This design was run with a modified .lib file in place of the original IHP SG13G2 PDK's. Gate delays, capacitances and power were changed (see the excerpt below), so these are not the results of the original IHP SG13G2. The PDK's .lef, .gds and wire RC files are unchanged.

### src/rtl/cache_dados_refill_ctrl.sv
// ---------------------------------------------------------------------------
// cache_dados_refill_ctrl
//   Miss/refill sequencer for the 16-line x 32-byte data cache. A read miss
//   latches the block-aligned address and issues one block read to memory.
//   The eight returned words are assembled into a line buffer, and the line,
//   tag and index are then written into the cache with a one-cycle strobe.
//
//   Optional feature macro: CACHE_STATS_EN
//     defined   -> adds saturating refill_count[15:0] and stall_cycles[31:0]
//     undefined -> no statistics ports or counters; refill behaviour is identical
//
//   All outputs are registered. The reset is synchronous and active-high.
// ---------------------------------------------------------------------------
module cache_dados_refill_ctrl #(
  parameter int ADDR_W         = 32,
  parameter int INDEX_BITS     = 4,
  parameter int OFFSET_BITS    = 5,
  parameter int WORDS_PER_LINE = 8,
  localparam int TAG_W         = ADDR_W - INDEX_BITS - OFFSET_BITS,
  localparam int LINE_W        = 32 * WORDS_PER_LINE
) (
  input  logic                  clock,
  input  logic                  reset,
  // request side (data cache)
  input  logic                  miss,
  input  logic [ADDR_W-1:0]     miss_addr,
  output logic                  busy,
  // memory port
  output logic                  mem_req,
  output logic [ADDR_W-1:0]     mem_addr,
  input  logic                  mem_ack,
  input  logic                  mem_rvalid,
  input  logic [31:0]           mem_rdata,
  // line write into the cache
  output logic                  fill_we,
  output logic [INDEX_BITS-1:0] fill_index,
  output logic [TAG_W-1:0]      fill_tag,
  output logic [LINE_W-1:0]     fill_data
`ifdef CACHE_STATS_EN
  ,
  output logic [15:0]           refill_count,
  output logic [31:0]           stall_cycles
`endif
);

  localparam int CNT_W = $clog2(WORDS_PER_LINE);
  localparam logic [CNT_W-1:0] LAST_WORD = CNT_W'(WORDS_PER_LINE - 1);

  typedef enum logic [1:0] {
    S_IDLE  = 2'd0,
    S_REQ   = 2'd1,
    S_FILL  = 2'd2,
    S_WRITE = 2'd3
  } state_e;

  state_e                state_q,      state_d;
  logic [ADDR_W-1:0]     addr_q,       addr_d;
  logic [CNT_W-1:0]      word_cnt_q,   word_cnt_d;
  logic [31:0]           buf_q [WORDS_PER_LINE];
  logic [31:0]           buf_d [WORDS_PER_LINE];
  logic                  busy_q,       busy_d;
  logic                  mem_req_q,    mem_req_d;
  logic [ADDR_W-1:0]     mem_addr_q,   mem_addr_d;
  logic                  fill_we_q,    fill_we_d;
  logic [INDEX_BITS-1:0] fill_index_q, fill_index_d;
  logic [TAG_W-1:0]      fill_tag_q,   fill_tag_d;
  logic [LINE_W-1:0]     fill_data_q,  fill_data_d;

  // Block-aligned form of the incoming miss address.
  logic [ADDR_W-1:0] block_addr;
  assign block_addr = {miss_addr[ADDR_W-1:OFFSET_BITS], {OFFSET_BITS{1'b0}}};

  // The byte offset of the miss never matters once the block address is formed.
  logic unused_offset;
  assign unused_offset = ^miss_addr[OFFSET_BITS-1:0];

  // Next-state and next-output logic for the refill sequencer.
  always_comb begin
    // NOTE: every _d gets a hold/default value first, so no path leaves a
    // signal unassigned and no latch can be inferred.
    state_d      = state_q;
    addr_d       = addr_q;
    word_cnt_d   = word_cnt_q;
    buf_d        = buf_q;
    busy_d       = busy_q;
    mem_req_d    = mem_req_q;
    mem_addr_d   = mem_addr_q;
    fill_we_d    = 1'b0;
    fill_index_d = fill_index_q;
    fill_tag_d   = fill_tag_q;
    fill_data_d  = fill_data_q;

    unique case (state_q)
      S_IDLE: begin
        if (miss) begin
          addr_d     = block_addr;
          word_cnt_d = '0;
          mem_req_d  = 1'b1;
          mem_addr_d = block_addr;
          busy_d     = 1'b1;
          state_d    = S_REQ;
        end
      end

      S_REQ: begin
        // Request and address stay put until the memory accepts them.
        mem_addr_d = addr_q;
        if (mem_ack) begin
          mem_req_d = 1'b0;
          state_d   = S_FILL;
        end
      end

      S_FILL: begin
        // A cycle without rvalid is a bubble: nothing moves.
        if (mem_rvalid) begin
          buf_d[word_cnt_q] = mem_rdata;
          if (word_cnt_q == LAST_WORD) begin
            // Last word: the strobe and the complete line go out together,
            // so the final word is taken straight from buf_d.
            fill_we_d    = 1'b1;
            fill_index_d = addr_q[OFFSET_BITS +: INDEX_BITS];
            fill_tag_d   = addr_q[ADDR_W-1 -: TAG_W];
            for (int k = 0; k < WORDS_PER_LINE; k++) begin
              fill_data_d[32*k +: 32] = buf_d[k];
            end
            state_d = S_WRITE;
          end else begin
            word_cnt_d = word_cnt_q + 1'b1;
          end
        end
      end

      S_WRITE: begin
        // The line is written during this cycle; return to IDLE unconditionally.
        busy_d  = 1'b0;
        state_d = S_IDLE;
      end

      default: begin
        busy_d    = 1'b0;
        mem_req_d = 1'b0;
        state_d   = S_IDLE;
      end
    endcase
  end

  // State and registered outputs, with synchronous reset.
  always_ff @(posedge clock) begin
    // NOTE: sequential state uses non-blocking assignments only, so every
    // flop samples the values from before the edge regardless of order.
    if (reset) begin
      state_q      <= S_IDLE;
      addr_q       <= '0;
      word_cnt_q   <= '0;
      busy_q       <= 1'b0;
      mem_req_q    <= 1'b0;
      mem_addr_q   <= '0;
      fill_we_q    <= 1'b0;
      fill_index_q <= '0;
      fill_tag_q   <= '0;
      fill_data_q  <= '0;
      // NOTE: the line buffer is reset on purpose: an aborted refill must not
      // leave a partial line behind, even though it costs reset fan-out.
      for (int k = 0; k < WORDS_PER_LINE; k++) begin
        buf_q[k] <= '0;
      end
    end else begin
      state_q      <= state_d;
      addr_q       <= addr_d;
      word_cnt_q   <= word_cnt_d;
      busy_q       <= busy_d;
      mem_req_q    <= mem_req_d;
      mem_addr_q   <= mem_addr_d;
      fill_we_q    <= fill_we_d;
      fill_index_q <= fill_index_d;
      fill_tag_q   <= fill_tag_d;
      fill_data_q  <= fill_data_d;
      for (int k = 0; k < WORDS_PER_LINE; k++) begin
        buf_q[k] <= buf_d[k];
      end
    end
  end

  assign busy       = busy_q;
  assign mem_req    = mem_req_q;
  assign mem_addr   = mem_addr_q;
  assign fill_we    = fill_we_q;
  assign fill_index = fill_index_q;
  assign fill_tag   = fill_tag_q;
  assign fill_data  = fill_data_q;

`ifdef CACHE_STATS_EN
  logic [15:0] refill_count_q, refill_count_d;
  logic [31:0] stall_cycles_q, stall_cycles_d;

  // Saturating statistics: one refill per WRITE cycle, one stall per busy cycle.
  always_comb begin
    refill_count_d = refill_count_q;
    stall_cycles_d = stall_cycles_q;
    if (state_q == S_WRITE && refill_count_q != '1) begin
      refill_count_d = refill_count_q + 16'd1;
    end
    if (busy_q && stall_cycles_q != '1) begin
      stall_cycles_d = stall_cycles_q + 32'd1;
    end
  end

  // Statistics registers, cleared by reset.
  always_ff @(posedge clock) begin
    if (reset) begin
      refill_count_q <= '0;
      stall_cycles_q <= '0;
    end else begin
      refill_count_q <= refill_count_d;
      stall_cycles_q <= stall_cycles_d;
    end
  end

  assign refill_count = refill_count_q;
  assign stall_cycles = stall_cycles_q;
`endif

endmodule
### config.mk
export PLATFORM = ihp-sg13g2
export DESIGN_NAME = cache_dados_refill_ctrl
export DESIGN_NICKNAME = d
export VERILOG_FILES = /design/src/rtl/cache_dados_refill_ctrl.sv
export SDC_FILE = /design/constraint.sdc
export NUM_CORES = 1
export LEC_CHECK = 0
export ABC_AREA = 1
export BUFFER_PORTS_ARGS = -buffer_cell sg13g2_buf_2
export CAP_MARGIN = 20
export CORE_MARGIN = 20
export CORE_UTILIZATION = 30
export DETAILED_ROUTE_END_ITERATION = 10
export LIB_FILES = /design/modified/sg13g2_stdcell_typ_1p20V_25C.lib
export PLACE_DENSITY = 0.54
export SKIP_LAST_GASP = 1
export SLEW_MARGIN = 15
export SYNTH_ARGS = -nofsm -noshare
export SYNTH_HDL_FRONTEND = slang
export SYNTH_SLANG_ARGS = --single-unit
### constraint.sdc
create_clock -name clock -period 2.83 [get_ports clock]
set_input_delay 0 -clock clock [delete_from_list [all_inputs] [get_ports clock]]
set_output_delay 0 -clock clock [all_outputs]
set_load 0.02 [all_outputs]
### ihp-sg13g2_excerpts/config.mk
# From ihp-sg13g2/config.mk (excerpt)
# A value set with ?= is a default, which the design's own settings replace.
export DONT_USE_CELLS += \
sg13g2_lgcp_1 \
sg13g2_sighold \
sg13g2_slgcp_1 \
sg13g2_dfrbp_2
export MIN_ROUTING_LAYER    ?= Metal2
export MAX_ROUTING_LAYER    ?= Metal5
### ihp-sg13g2_excerpts/tech.lef
# From ihp-sg13g2/lef/sg13g2_tech.lef (excerpt)
LAYER Metal1
  TYPE ROUTING ;
  DIRECTION HORIZONTAL ;
  PITCH 0.42 ;
  WIDTH 0.16 ;
END Metal1
LAYER Metal2
  TYPE ROUTING ;
  DIRECTION VERTICAL ;
  PITCH 0.48 ;
  WIDTH 0.20 ;
END Metal2
LAYER Metal3
  TYPE ROUTING ;
  DIRECTION HORIZONTAL ;
  PITCH 0.42 ;
  WIDTH 0.20 ;
END Metal3
LAYER Metal4
  TYPE ROUTING ;
  DIRECTION VERTICAL ;
  PITCH 0.48 ;
  WIDTH 0.20 ;
END Metal4
LAYER Metal5
  TYPE ROUTING ;
  DIRECTION HORIZONTAL ;
  PITCH 0.42 ;
  WIDTH 0.20 ;
END Metal5
# From ihp-sg13g2/lef/sg13g2_stdcell.lef (excerpt)
SITE CoreSite
  CLASS CORE ;
  SIZE 0.48 BY 3.78 ;
END CoreSite
### ihp-sg13g2_excerpts/setRC.tcl
# From ihp-sg13g2/setRC.tcl (excerpt)
# kohm/um and pF/um, for estimates until the routed wires are extracted.
set_layer_rc -layer Metal2 -resistance 2.53519E-03 -capacitance 1.69121E-04
set_layer_rc -layer Metal3 -resistance 1.54329E-03 -capacitance 1.82832E-04
set_layer_rc -layer Metal4 -resistance 6.31424E-04 -capacitance 1.66454E-04
set_layer_rc -layer Metal5 -resistance 6.84051E-04 -capacitance 8.57431E-05
set_wire_rc -signal -resistance 2.07259E-03 -capacitance 1.73072E-04
set_wire_rc -clock -resistance 2.48603E-03 -capacitance 1.44812E-04
### ihp-sg13g2_excerpts/modified/cells.lib
/* modified .lib: these are not the original PDK's values */
/* Excerpt of the modified library that the flow read. It holds, for a selection of cell families,
   the type with the most instances after synthesis. Some cells of the worst setup path after
   synthesis are included. Delay tables are given for some arcs of that path, cut to the rows and
   columns near its slews and loads. The other tables are samples, cut to their first index points.
   Everything else is left out. */
/* /design/modified/sg13g2_stdcell_typ_1p20V_25C.lib (modified) */
library (sg13g2_stdcell_typ_1p20V_25C) {
  delay_model : table_lookup;
  capacitive_load_unit (1,pf);
  leakage_power_unit : "1pW";
  time_unit : "1ns";
  voltage_unit : "1V";
  input_threshold_pct_fall : 50;
  input_threshold_pct_rise : 50;
  nom_voltage : 1.2;
  output_threshold_pct_fall : 50;
  output_threshold_pct_rise : 50;
  slew_lower_threshold_pct_fall : 20;
  slew_lower_threshold_pct_rise : 20;
  slew_upper_threshold_pct_fall : 80;
  slew_upper_threshold_pct_rise : 80;
  power_lut_template (POWER_7x7ds1) {
    variable_1 : input_transition_time;
    variable_2 : total_output_net_capacitance;
  }
  lu_table_template (TIMING_DELAY_7x7ds1) {
    variable_1 : input_net_transition;
    variable_2 : total_output_net_capacitance;
  }
  power_lut_template (passive_POWER_7x1ds1) {
    variable_1 : input_transition_time;
  }
  cell (sg13g2_a21oi_1) {
    area : 9.072;
    cell_leakage_power : 103.029;
    pin (Y) {
      direction : "output";
      function : "!((A1*A2)+B1)";
      timing () {
        related_pin : "A1";
        timing_sense : negative_unate;
        timing_type : combinational;
        cell_rise (TIMING_DELAY_7x7ds1) {
          index_1 ("0.0186, 0.0966, 0.174");
          index_2 ("0.001, 0.0234, 0.039");
          values ( \
            "0.0525394, 0.200147, 0.300984", \
            "0.0813655, 0.236501, 0.337813", \
            "0.097145, 0.267066, 0.369667" \
          );
        }
      }
    }
    pin (A1) {
      direction : "input";
      capacitance : 0.0022303;
    }
    pin (A2) {
      direction : "input";
      capacitance : 0.00225662;
    }
    pin (B1) {
      direction : "input";
      capacitance : 0.00212993;
    }
  }
  cell (sg13g2_and2_1) {
    area : 9.072;
    cell_leakage_power : 140.362;
    pin (X) {
      direction : "output";
      function : "(A*B)";
      timing () {
        related_pin : "A";
        timing_sense : positive_unate;
        timing_type : combinational;
        cell_rise (TIMING_DELAY_7x7ds1) {
          index_1 ("0.0186, 0.0966");
          index_2 ("0.001, 0.0234");
          values ( \
            "0.0822089, 0.167502", \
            "0.122124, 0.208624" \
          );
        }
      }
    }
    pin (A) {
      direction : "input";
      capacitance : 0.00241543;
    }
    pin (B) {
      direction : "input";
      capacitance : 0.00240931;
    }
  }
  cell (sg13g2_buf_2) {
    area : 9.072;
    cell_leakage_power : 230.562;
    pin (X) {
      direction : "output";
      function : "A";
      internal_power () {
        related_pin : "A";
        rise_power (POWER_7x7ds1) {
          index_1 ("0.0186, 0.0966, 0.174");
          index_2 ("0.001, 0.0468, 0.078");
          values ( \
            "0.0108792, 0.0119832, 0.0120011", \
            "0.0105827, 0.0114065, 0.0116788", \
            "0.0106672, 0.0111152, 0.0112292" \
          );
        }
      }
    }
    pin (A) {
      direction : "input";
      capacitance : 0.00183348;
    }
  }
  cell (sg13g2_buf_8) {
    area : 23.5872;
    pin (X) {
      direction : "output";
      function : "A";
      timing () {
        related_pin : "A";
        timing_sense : positive_unate;
        timing_type : combinational;
        cell_fall (TIMING_DELAY_7x7ds1) {
          index_1 ("0.0186, 0.0966, 0.174");
          index_2 ("0.001, 0.1872");
          values ( \
            "0.0844747, 0.172303", \
            "0.134265, 0.223714", \
            "0.167416, 0.259764" \
          );
        }
      }
    }
    pin (A) {
      direction : "input";
      capacitance : 0.00599605;
    }
  }
  cell (sg13g2_dfrbpq_1) {
    area : 48.9888;
    cell_leakage_power : 663.671;
    pin (Q) {
      direction : "output";
      function : "IQ";
      timing () {
        related_pin : "CLK";
        timing_sense : non_unate;
        timing_type : rising_edge;
        cell_rise (TIMING_DELAY_7x7ds1) {
          index_1 ("0.0186, 0.0966");
          index_2 ("0.001, 0.0234, 0.039");
          values ( \
            "0.229779, 0.325687, 0.389362", \
            "0.285008, 0.381762, 0.445607" \
          );
        }
      }
    }
    pin (CLK) {
      direction : "input";
      capacitance : 0.00235423;
      internal_power () {
        rise_power (passive_POWER_7x1ds1) {
          index_1 ("0.0186, 0.0966");
          values ( \
            "0.0159074, 0.0153511" \
          );
        }
      }
    }
    pin (D) {
      direction : "input";
      capacitance : 0.00120668;
    }
    pin (RESET_B) {
      direction : "input";
      capacitance : 0.00432366;
    }
    ff (IQ,IQN) {
      clear : "RESET_B'";
      clocked_on : "CLK";
      next_state : "D";
    }
  }
  cell (sg13g2_inv_1) {
    area : 5.4432;
    cell_leakage_power : 61.7431;
    pin (Y) {
      direction : "output";
      function : "!(A)";
    }
    pin (A) {
      direction : "input";
      capacitance : 0.00283878;
    }
  }
  cell (sg13g2_inv_4) {
    area : 10.8864;
    pin (Y) {
      direction : "output";
      function : "!(A)";
      timing () {
        related_pin : "A";
        timing_sense : negative_unate;
        timing_type : combinational;
        cell_fall (TIMING_DELAY_7x7ds1) {
          index_1 ("0.0186, 0.0966");
          index_2 ("0.001, 0.0936");
          values ( \
            "0.0178911, 0.0793257", \
            "0.0351783, 0.129445" \
          );
        }
      }
    }
    pin (A) {
      direction : "input";
      capacitance : 0.0111089;
    }
  }
  cell (sg13g2_nand2_1) {
    area : 7.2576;
    cell_leakage_power : 73.9335;
    pin (Y) {
      direction : "output";
      function : "!(A*B)";
    }
    pin (A) {
      direction : "input";
      capacitance : 0.00288593;
    }
    pin (B) {
      direction : "input";
      capacitance : 0.00297812;
    }
  }
  cell (sg13g2_nand2_2) {
    area : 10.8864;
    pin (Y) {
      direction : "output";
      function : "!(A*B)";
      timing () {
        related_pin : "A";
        timing_sense : negative_unate;
        timing_type : combinational;
        cell_fall (TIMING_DELAY_7x7ds1) {
          index_1 ("0.0186, 0.0966");
          index_2 ("0.001, 0.0468");
          values ( \
            "0.0327556, 0.151615", \
            "0.0574238, 0.200464" \
          );
        }
      }
    }
    pin (A) {
      direction : "input";
      capacitance : 0.00559162;
    }
    pin (B) {
      direction : "input";
      capacitance : 0.00571313;
    }
  }
  cell (sg13g2_nor2_1) {
    area : 7.2576;
    cell_leakage_power : 122.727;
    pin (Y) {
      direction : "output";
      function : "!(A+B)";
      internal_power () {
        related_pin : "B";
        rise_power (POWER_7x7ds1) {
          index_1 ("0.0186, 0.0966");
          index_2 ("0.001, 0.0234");
          values ( \
            "0.0021685, 0.0025741", \
            "0.00208752, 0.0023282" \
          );
        }
      }
    }
    pin (A) {
      direction : "input";
      capacitance : 0.0022501;
    }
    pin (B) {
      direction : "input";
      capacitance : 0.0021601;
    }
  }
  cell (sg13g2_nor2_2) {
    area : 10.8864;
    pin (Y) {
      direction : "output";
      function : "!(A+B)";
      timing () {
        related_pin : "B";
        timing_sense : negative_unate;
        timing_type : combinational;
        cell_rise (TIMING_DELAY_7x7ds1) {
          index_1 ("0.0186, 0.0966, 0.174");
          index_2 ("0.001, 0.0234");
          values ( \
            "0.0251593, 0.0804469", \
            "0.0417838, 0.107926", \
            "0.0503383, 0.130907" \
          );
        }
      }
    }
    pin (A) {
      direction : "input";
      capacitance : 0.00429446;
    }
    pin (B) {
      direction : "input";
      capacitance : 0.0041472;
    }
  }
  cell (sg13g2_o21ai_1) {
    area : 9.072;
    cell_leakage_power : 110.177;
    pin (Y) {
      direction : "output";
      function : "!((A1+A2)*B1)";
      timing () {
        related_pin : "A1";
        timing_sense : negative_unate;
        timing_type : combinational;
        cell_rise (TIMING_DELAY_7x7ds1) {
          index_1 ("0.0186, 0.0966");
          index_2 ("0.001, 0.0234");
          values ( \
            "0.0748625, 0.250462", \
            "0.10679, 0.286756" \
          );
        }
      }
    }
    pin (A1) {
      direction : "input";
      capacitance : 0.00306811;
    }
    pin (A2) {
      direction : "input";
      capacitance : 0.00303995;
    }
    pin (B1) {
      direction : "input";
      capacitance : 0.00292076;
    }
  }
  cell (sg13g2_tiehi) {
    area : 7.2576;
    cell_leakage_power : 52.2595;
    pin (L_HI) {
      direction : "output";
      function : "1";
    }
  }
}
(results with the modified .lib)
=== Word-level counts from Yosys, hierarchy flattened ===
Cells that the tools add are included.

* Bits in registers: 606
* Output and inout bits: 318
* Bits of input ports: 69
* Logic and storage cells: 66

* Bitwise logic cells: 3
* $lt $le $gt $ge: 2
* Mux-type cells: 19
* Reductions and logical operators: 14
* Eq/ne operators: 9
* Add/sub/neg operators: 1

{| class="wikitable"
|+ Operators by type and width
! kind !! number
|-
| bitwise mux 256 bit || 1
|-
| demux 32 bit (select 3 bit) || 1
|-
| 2-to-1 mux 32 bit || 2
|-
| case mux 32 bit (2 select lines) || 1
|-
| inequality test 2 bit (second input constant) || 5
|-
| 2-to-1 mux 3 bit || 3
|-
| 2-to-1 mux 2 bit || 4
|-
| case mux 2 bit (4 select lines) || 1
|-
| AND reduction 2 bit || 4
|-
| AND reduction 4 bit || 2
|-
| case mux 3 bit (2 select lines) || 1
|-
| AND reduction 3 bit || 2
|-
| nonzero test 2 bit || 3
|-
| == test 2 bit (second input constant) || 2
|-
| >= comparator 4 bit (second input constant) || 1
|-
| less-than comparator 4 x 1 -> 1 bit (second input constant) || 1
|-
| inverter 3 -> 4 bit || 1
|-
| case mux 1 bit (2 select lines) || 2
|-
| adder 3 x 1 -> 3 bit (second input constant) || 1
|-
| == test 3 bit (second input constant) || 1
|-
| 2-to-1 mux 1 bit || 3
|-
| OR reduction 3 bit || 1
|-
| == test 2 x 1 -> 1 bit (second input constant) || 1
|-
| zero test 2 bit || 1
|-
| 2 further kinds || 3
|}

=== Longest topological paths before layout ===
* Word-level depth: 6
* Depth in mapped cells: 13
* Gate-level depth less buffers: 8

=== Worst setup path after synthesis ===
OpenSTA, ideal clock, no wires.

* Kind: reg2reg
* Start: reg state_q[1]
* End: reg fill_data_q[63], in the netlist fill_data[63]
* Path buffers: 5
* Clock period less this slack: 1.286 ns
* Required time: 2.656 ns
* Setup slack: 1.544 ns
* Library setup time: 0.174 ns
* Stages on the path, launching flop included: 14
* Arrival time: 1.111 ns
* Path through: dfrbpq_1 buf_8 inv_4 nor2_2 inv_4 nor2b_2 buf_8 nand2_2 buf_8 buf_16 buf_16 nor2_1 nor2_1 nor2_2

* Cells in the longest elaborated chain, start to end: 2

{| class="wikitable"
|+ Ends and longest elaborated chain
! element !! RTL line !! text
|-
| start: declaration || 56 || <nowiki>state_e state_q, state_d;</nowiki>
|-
| start signal: assignment || 169 || <nowiki>state_q <= state_d;</nowiki>
|-
| == test 2 bit || 93 || <nowiki>unique case (state_q)</nowiki>
|-
| AND reduction 3 bit (no line) || n/a ||
|-
| end signal: assignment || 178 || <nowiki>fill_data_q <= fill_data_d;</nowiki>
|-
| end: declaration || 67 || <nowiki>logic [LINE_W-1:0] fill_data_q, fill_data_d;</nowiki>
|}

Every way passes these cells.
A chain may end at the register's enable or synchronous reset.

=== Worst setup path after layout ===
* Start: reg state_q[1]
* End: reg buf_q[6] (netlist name)

* Cells in the longest elaborated chain, start to end: 2

{| class="wikitable"
|+ Ends and longest elaborated chain
! element !! RTL line !! text
|-
| == test 2 bit || 93 ||
|-
| AND reduction 2 bit (no line) || n/a ||
|-
| end signal: indexed assignment || 180 || <nowiki>buf_q[k] <= buf_d[k];</nowiki>
|-
| end: declaration || 59 || <nowiki>logic [31:0] buf_q [WORDS_PER_LINE];</nowiki>
|}

Every way passes these cells.

=== Use of the excerpt's cells after synthesis ===
{| class="wikitable"
|+ Instances and area
! library cell !! number !! area of all instances (µm²)
|-
| nor2_1 || 1412 || 10247.7
|-
| dfrbpq_1 || 601 || 29442.3
|-
| nor2_2 || 257 || 2797.8
|-
| buf_2 || 96 || 870.9
|-
| inv_1 || 71 || 386.5
|-
| buf_8 || 43 || 1014.2
|-
| and2_1 || 25 || 226.8
|-
| nand2_1 || 6 || 43.5
|-
| inv_4 || 5 || 54.4
|-
| nand2_2 || 2 || 21.8
|-
| a21oi_1 || 2 || 18.1
|-
| o21ai_1 || 2 || 18.1
|-
| tiehi || 1 || 7.3
|-
| types not in the excerpt (9) || 1405 || 14108.8
|-
| total || 3928 || 59258.3
|}

=== Cell delays on the worst setup path before layout ===
OpenSTA, ideal clock, no wires.

* Kind: reg2reg
* Clock arrival at the launching flip-flop: 0.0000 ns

{| class="wikitable"
|+ Arc by arc
! library cell !! pins !! edge in and out !! input slew (ns) !! load capacitance (pF) !! arc delay (ns) !! arrival at the output (ns)
|-
| dfrbpq_1 || CLK to Q || rise to rise || 0.0000 || 0.0061 || 0.2384 || 0.2384
|-
| buf_8 || A to X || rise to rise || 0.0540 || 0.0224 || 0.1091 || 0.3475
|-
| inv_4 || A to Y || rise to fall || 0.0352 || 0.0099 || 0.0281 || 0.3756
|-
| nor2_2 || B to Y || fall to rise || 0.0184 || 0.0164 || 0.0632 || 0.4388
|-
| inv_4 || A to Y || rise to fall || 0.0695 || 0.0107 || 0.0379 || 0.4766
|-
| nor2b_2 || A to Y || fall to rise || 0.0253 || 0.0061 || 0.0387 || 0.5153
|-
| buf_8 || A to X || rise to rise || 0.0358 || 0.0199 || 0.0960 || 0.6113
|-
| nand2_2 || A to Y || rise to fall || 0.0325 || 0.0059 || 0.0503 || 0.6616
|-
| buf_8 || A to X || fall to fall || 0.0386 || 0.0519 || 0.1214 || 0.7830
|-
| buf_16 || A to X || fall to fall || 0.0474 || 0.0821 || 0.1224 || 0.9054
|-
| buf_16 || A to X || fall to fall || 0.0429 || 0.0412 || 0.1097 || 1.0151
|-
| nor2_1 || A to Y || fall to rise || 0.0328 || 0.0022 || 0.0433 || 1.0584
|-
| nor2_1 || B to Y || rise to fall || 0.0312 || 0.0040 || 0.0267 || 1.0850
|-
| nor2_2 || B to Y || fall to rise || 0.0212 || 0.0012 || 0.0262 || 1.1112
|}

* Arrival time: 1.1112 ns
* Required time: 2.6558 ns
* Setup slack: 1.5445 ns

(results with the modified .lib)
==> key figures <==
Status
  • Status: finished with violations
  • Failing checks: max-fanout violations

Cells and area
  • FF+latch area: 0.0294 mm²
  • Fillers: 12700
  • Multi-input logic area: 0.0248 mm²
  • Finished Layout Cells: 5181
  • Share of cells above drive strength 1: 15.2%
  • Design Area, Final: 0.0708 mm²
  • Area Growth Syn to Fin: 19.4%
  • Post-layout nets: 5245

Critical path
  • Setup crit end: buf_q[6]
  • Worst R2R Path Depth: 11
  • Critical path buffer and inverter count: 6
  • CP Cell Sequence: inv_4 -> nor2_2 -> nand2_1 -> buf_1 -> buf_1 -> buf_1 -> buf_1 -> buf_1 -> nor2_1 -> nor2_1 -> nor2_1
  • Terminus of the critical flop-to-flop path: buf_q[6]
  • CP Class: reg2reg
  • Critical path's most frequent cell: buf_1
  • Flop-to-flop setup slack: 0.52 ns
  • Worst Path Required: 3.11 ns
  • Max FO, Critical Path: 8
  • Critical path's slowest cell: dfrbpq_1
  • Critical path startpoint: state_q[1]
  • Crit. End Element: flop
  • WP data arrival: 2.59 ns
  • Crit-path leading delay family: buffers and inverters
  • Startpoint Class: flop
  • Levels on crit path: 11
  • CP peak stage delay: 0.37 ns
  • FF-to-FF Start: state_q[1]

Global route
  • First-pass GRT wire length: 216 mm
  • Vias in the first global route: 28000
  • Largest net degree at the start of global routing: 17
  • Total GRT Usage: 8.12%
  • Remaining global-route overflow: 0
  • Initial antenna violation count: 2

Placement
  • Post-DP HPWL: 113 mm
  • Gpl congestion: 0.510
  • IO Port Bufs: 376
  • Placed cell area: 0.0657 mm²
  • Dpl cells: 5047

Power
  • Flop pwr share: 64.3%
  • NetSw: 3.49 mW
  • Power Density: 382 mW/mm²
  • Static leakage: 7600 nW
  • Power Internal: 23.6 mW
  • Comb pwr share: 6.3%
  • Worst IR Drop VDD: 6.35 mV
  • Sw frac: 12.9%
  • Clock power frac: 29.5%

Clock tree
  • # H-tree levels: 4
  • CTS tree: built
  • CTS buffer count: 93
  • Clock transition at path regs: 0.03 ns
  • CTS resizes: 0
  • Clock Path Buffers: 3
  • Root Driver: buf_16
  • Cts hold-fix bufs: 33
  • Postcts setup bufs: 0
  • Clock sink total: 601
  • Worst skew pair latency: 0.47 ns

Logic synthesis
  • Synth area leaders: dfrbpq_1, nor2_1, nor3_1
  • Most instantiated library cell after synthesis: nor2_1
  • Syn Area/Cell: 15.1 µm²
  • Largest area contributor in the netlist: dfrbpq_1
  • Main synth FF type: dfrbpq_1
  • Synthesized area: 0.0593 mm²
  • Flops & latches, synth: 601
  • Ys Warns: 1
  • Post-synth top area share: 49.7%
  • Cell variety after synth: 22
  • Fraction of the yosys area taken by sequential cells: 49.7%
  • Post-Syn Instances: 3928
  • Top post-synthesis cells by count: nor2_1, nor3_1, dfrbpq_1

Timing
  • Worst-margin pin slew: 0.793 ns
  • Period minus WS final: 2.31 ns
  • Period Utilization, post-route: 81.5%
  • Final Hold Viols: 0
  • FMAX: 433 MHz
  • Max_slew headroom: 68.4%
  • Clock Skew: 0.0372 ns
  • # setup viols final: 0
  • Max-fanout violation count: 2
  • Max Transition Viols Final: 0
  • Setup TNS Final: 0 ns
  • RSZ-0062 raised after global routing: no

Routing
  • Via density: 5.30
  • Antenna Violating Nets Remaining: 0
  • Via count: 27500
  • Final wirelength: 150 mm
  • Routed len/inst: 28.9 µm
  • Iteration-0 DRC Markers: 1208
  • Pre-Repair DR Iteration Count: 4
  • DR DRC count: 0

Floorplanning
  • Core area: 0.195 mm²
  • I/O pins: 387
  • Die height: 484 µm
  • Tap Cells: 0
  • Initial cell density of the core: 30.4%
  • Row Count: 116
  • Full die area: 0.235 mm²
  • Die width: 484 µm

Hold path
  • Worst hold path class: in2reg

Flow run
  • Max Cap Viol: 0
stage by stage:
| stage | total power [mW] | util (%) | setup slack [ns] | hold slack [ns] |
|---|---|---|---|---|
| 4_1_cts | 27.2 | 36.3 | 0.403 | 0.0305 |
| 6_report | 27.1 | 36.3 | 0.522 | 0.244 |
| 3_5_place_dp | 19.2 | 33.8 | 0.448 | 0.212 |
| 5_1_grt | 27.7 | 36.3 | 0.204 | 0.0813 |
| 2_1_floorplan | 18.7 | - | 1.54 | 0.114 |
| 3_3_place_gp | 19.2 | 33.8 | 0.529 | 0.210 |
area by class of cell:
| cell class | instances | share of cell area (%) |
|---|---|---|
| Timing Repair Buffer | 850 | 10.2 |
| Tie cell | 606 | 6.22 |
| Sequential cell | 601 | 41.6 |
| Clock buffer | 99 | 6.30 |
| Antenna cell | 1 | 0.00769 |
| Inverter | 79 | 0.654 |
| Multi-Input combinational cell | 2945 | 35.1 |
layout by cell type (no fill, tap or decap), drive strengths merged:
cell,n
nor3,696
nor2b,543
and2,25
buf,915
o21ai,2
dfrbpq,601
nand2,8
dlygate4sd3,34
inv,79
tielo,5
antennanp,1
a21oi,2
nor2,1669
tiehi,601
registers in the layout, indices dropped and copies added, names as in the netlist:
signal	flops
busy	1
fill_data	256
fill_we	1
fill_tag	23
mem_req	1
addr_q	27
state_q	2
buf_q	256
mem_addr	27
word_cnt_q	3
fill_index	4
cell families after synthesis:
kind of cell    Yosys count  synth area share [%]
other cells               2                0.0245
compound gates            4                0.0612
flops                   601                  49.7
simple gates           2941                  41.8
buf+inv                 380                  8.44
power groups by stage:
stage | logic [mW] | registers, mW | clock network [mW]
after floorplan | 1.11 | 17.6 | 0
after global placement | 1.65 | 17.6 | 0
after detailed placement | 1.66 | 17.6 | 0
after CTS | 1.71 | 17.4 | 8.08
after global routing | 1.92 | 17.4 | 8.41
final | 1.70 | 17.4 | 7.97
tightest hold or removal path, delay by kind of cell:
| family | cells | cell delay, ns |
|---|---|---|
| buf+inv | 2 | 0.38 |
| simple gates | 3 | 0.21 |
per-layer routing:
layer	GRT usage, %	routed length (µm)	vias up
Metal1	-	-	14700
Metal2	19.1	77900	12300
Metal3	13.6	68600	417
Metal4	0.274	3430	6
Metal5	0	55	-
how the worst min path moves through the flow:
stage                        startpoint         end  slack (ns)  depth (start not counted)
after floorplan           miss_addr[31]  addr_q[31]        0.11                          2
after global placement    miss_addr[16]  addr_q[16]        0.21                          3
after detailed placement  miss_addr[10]  addr_q[10]        0.21                          3
after CTS                         reset   buf_q[18]        0.03                          3
after global routing      miss_addr[14]  addr_q[14]        0.08                          4
final                      mem_rdata[6]  buf_q[230]        0.24                          5
Power figures use the tool's default switching activity.
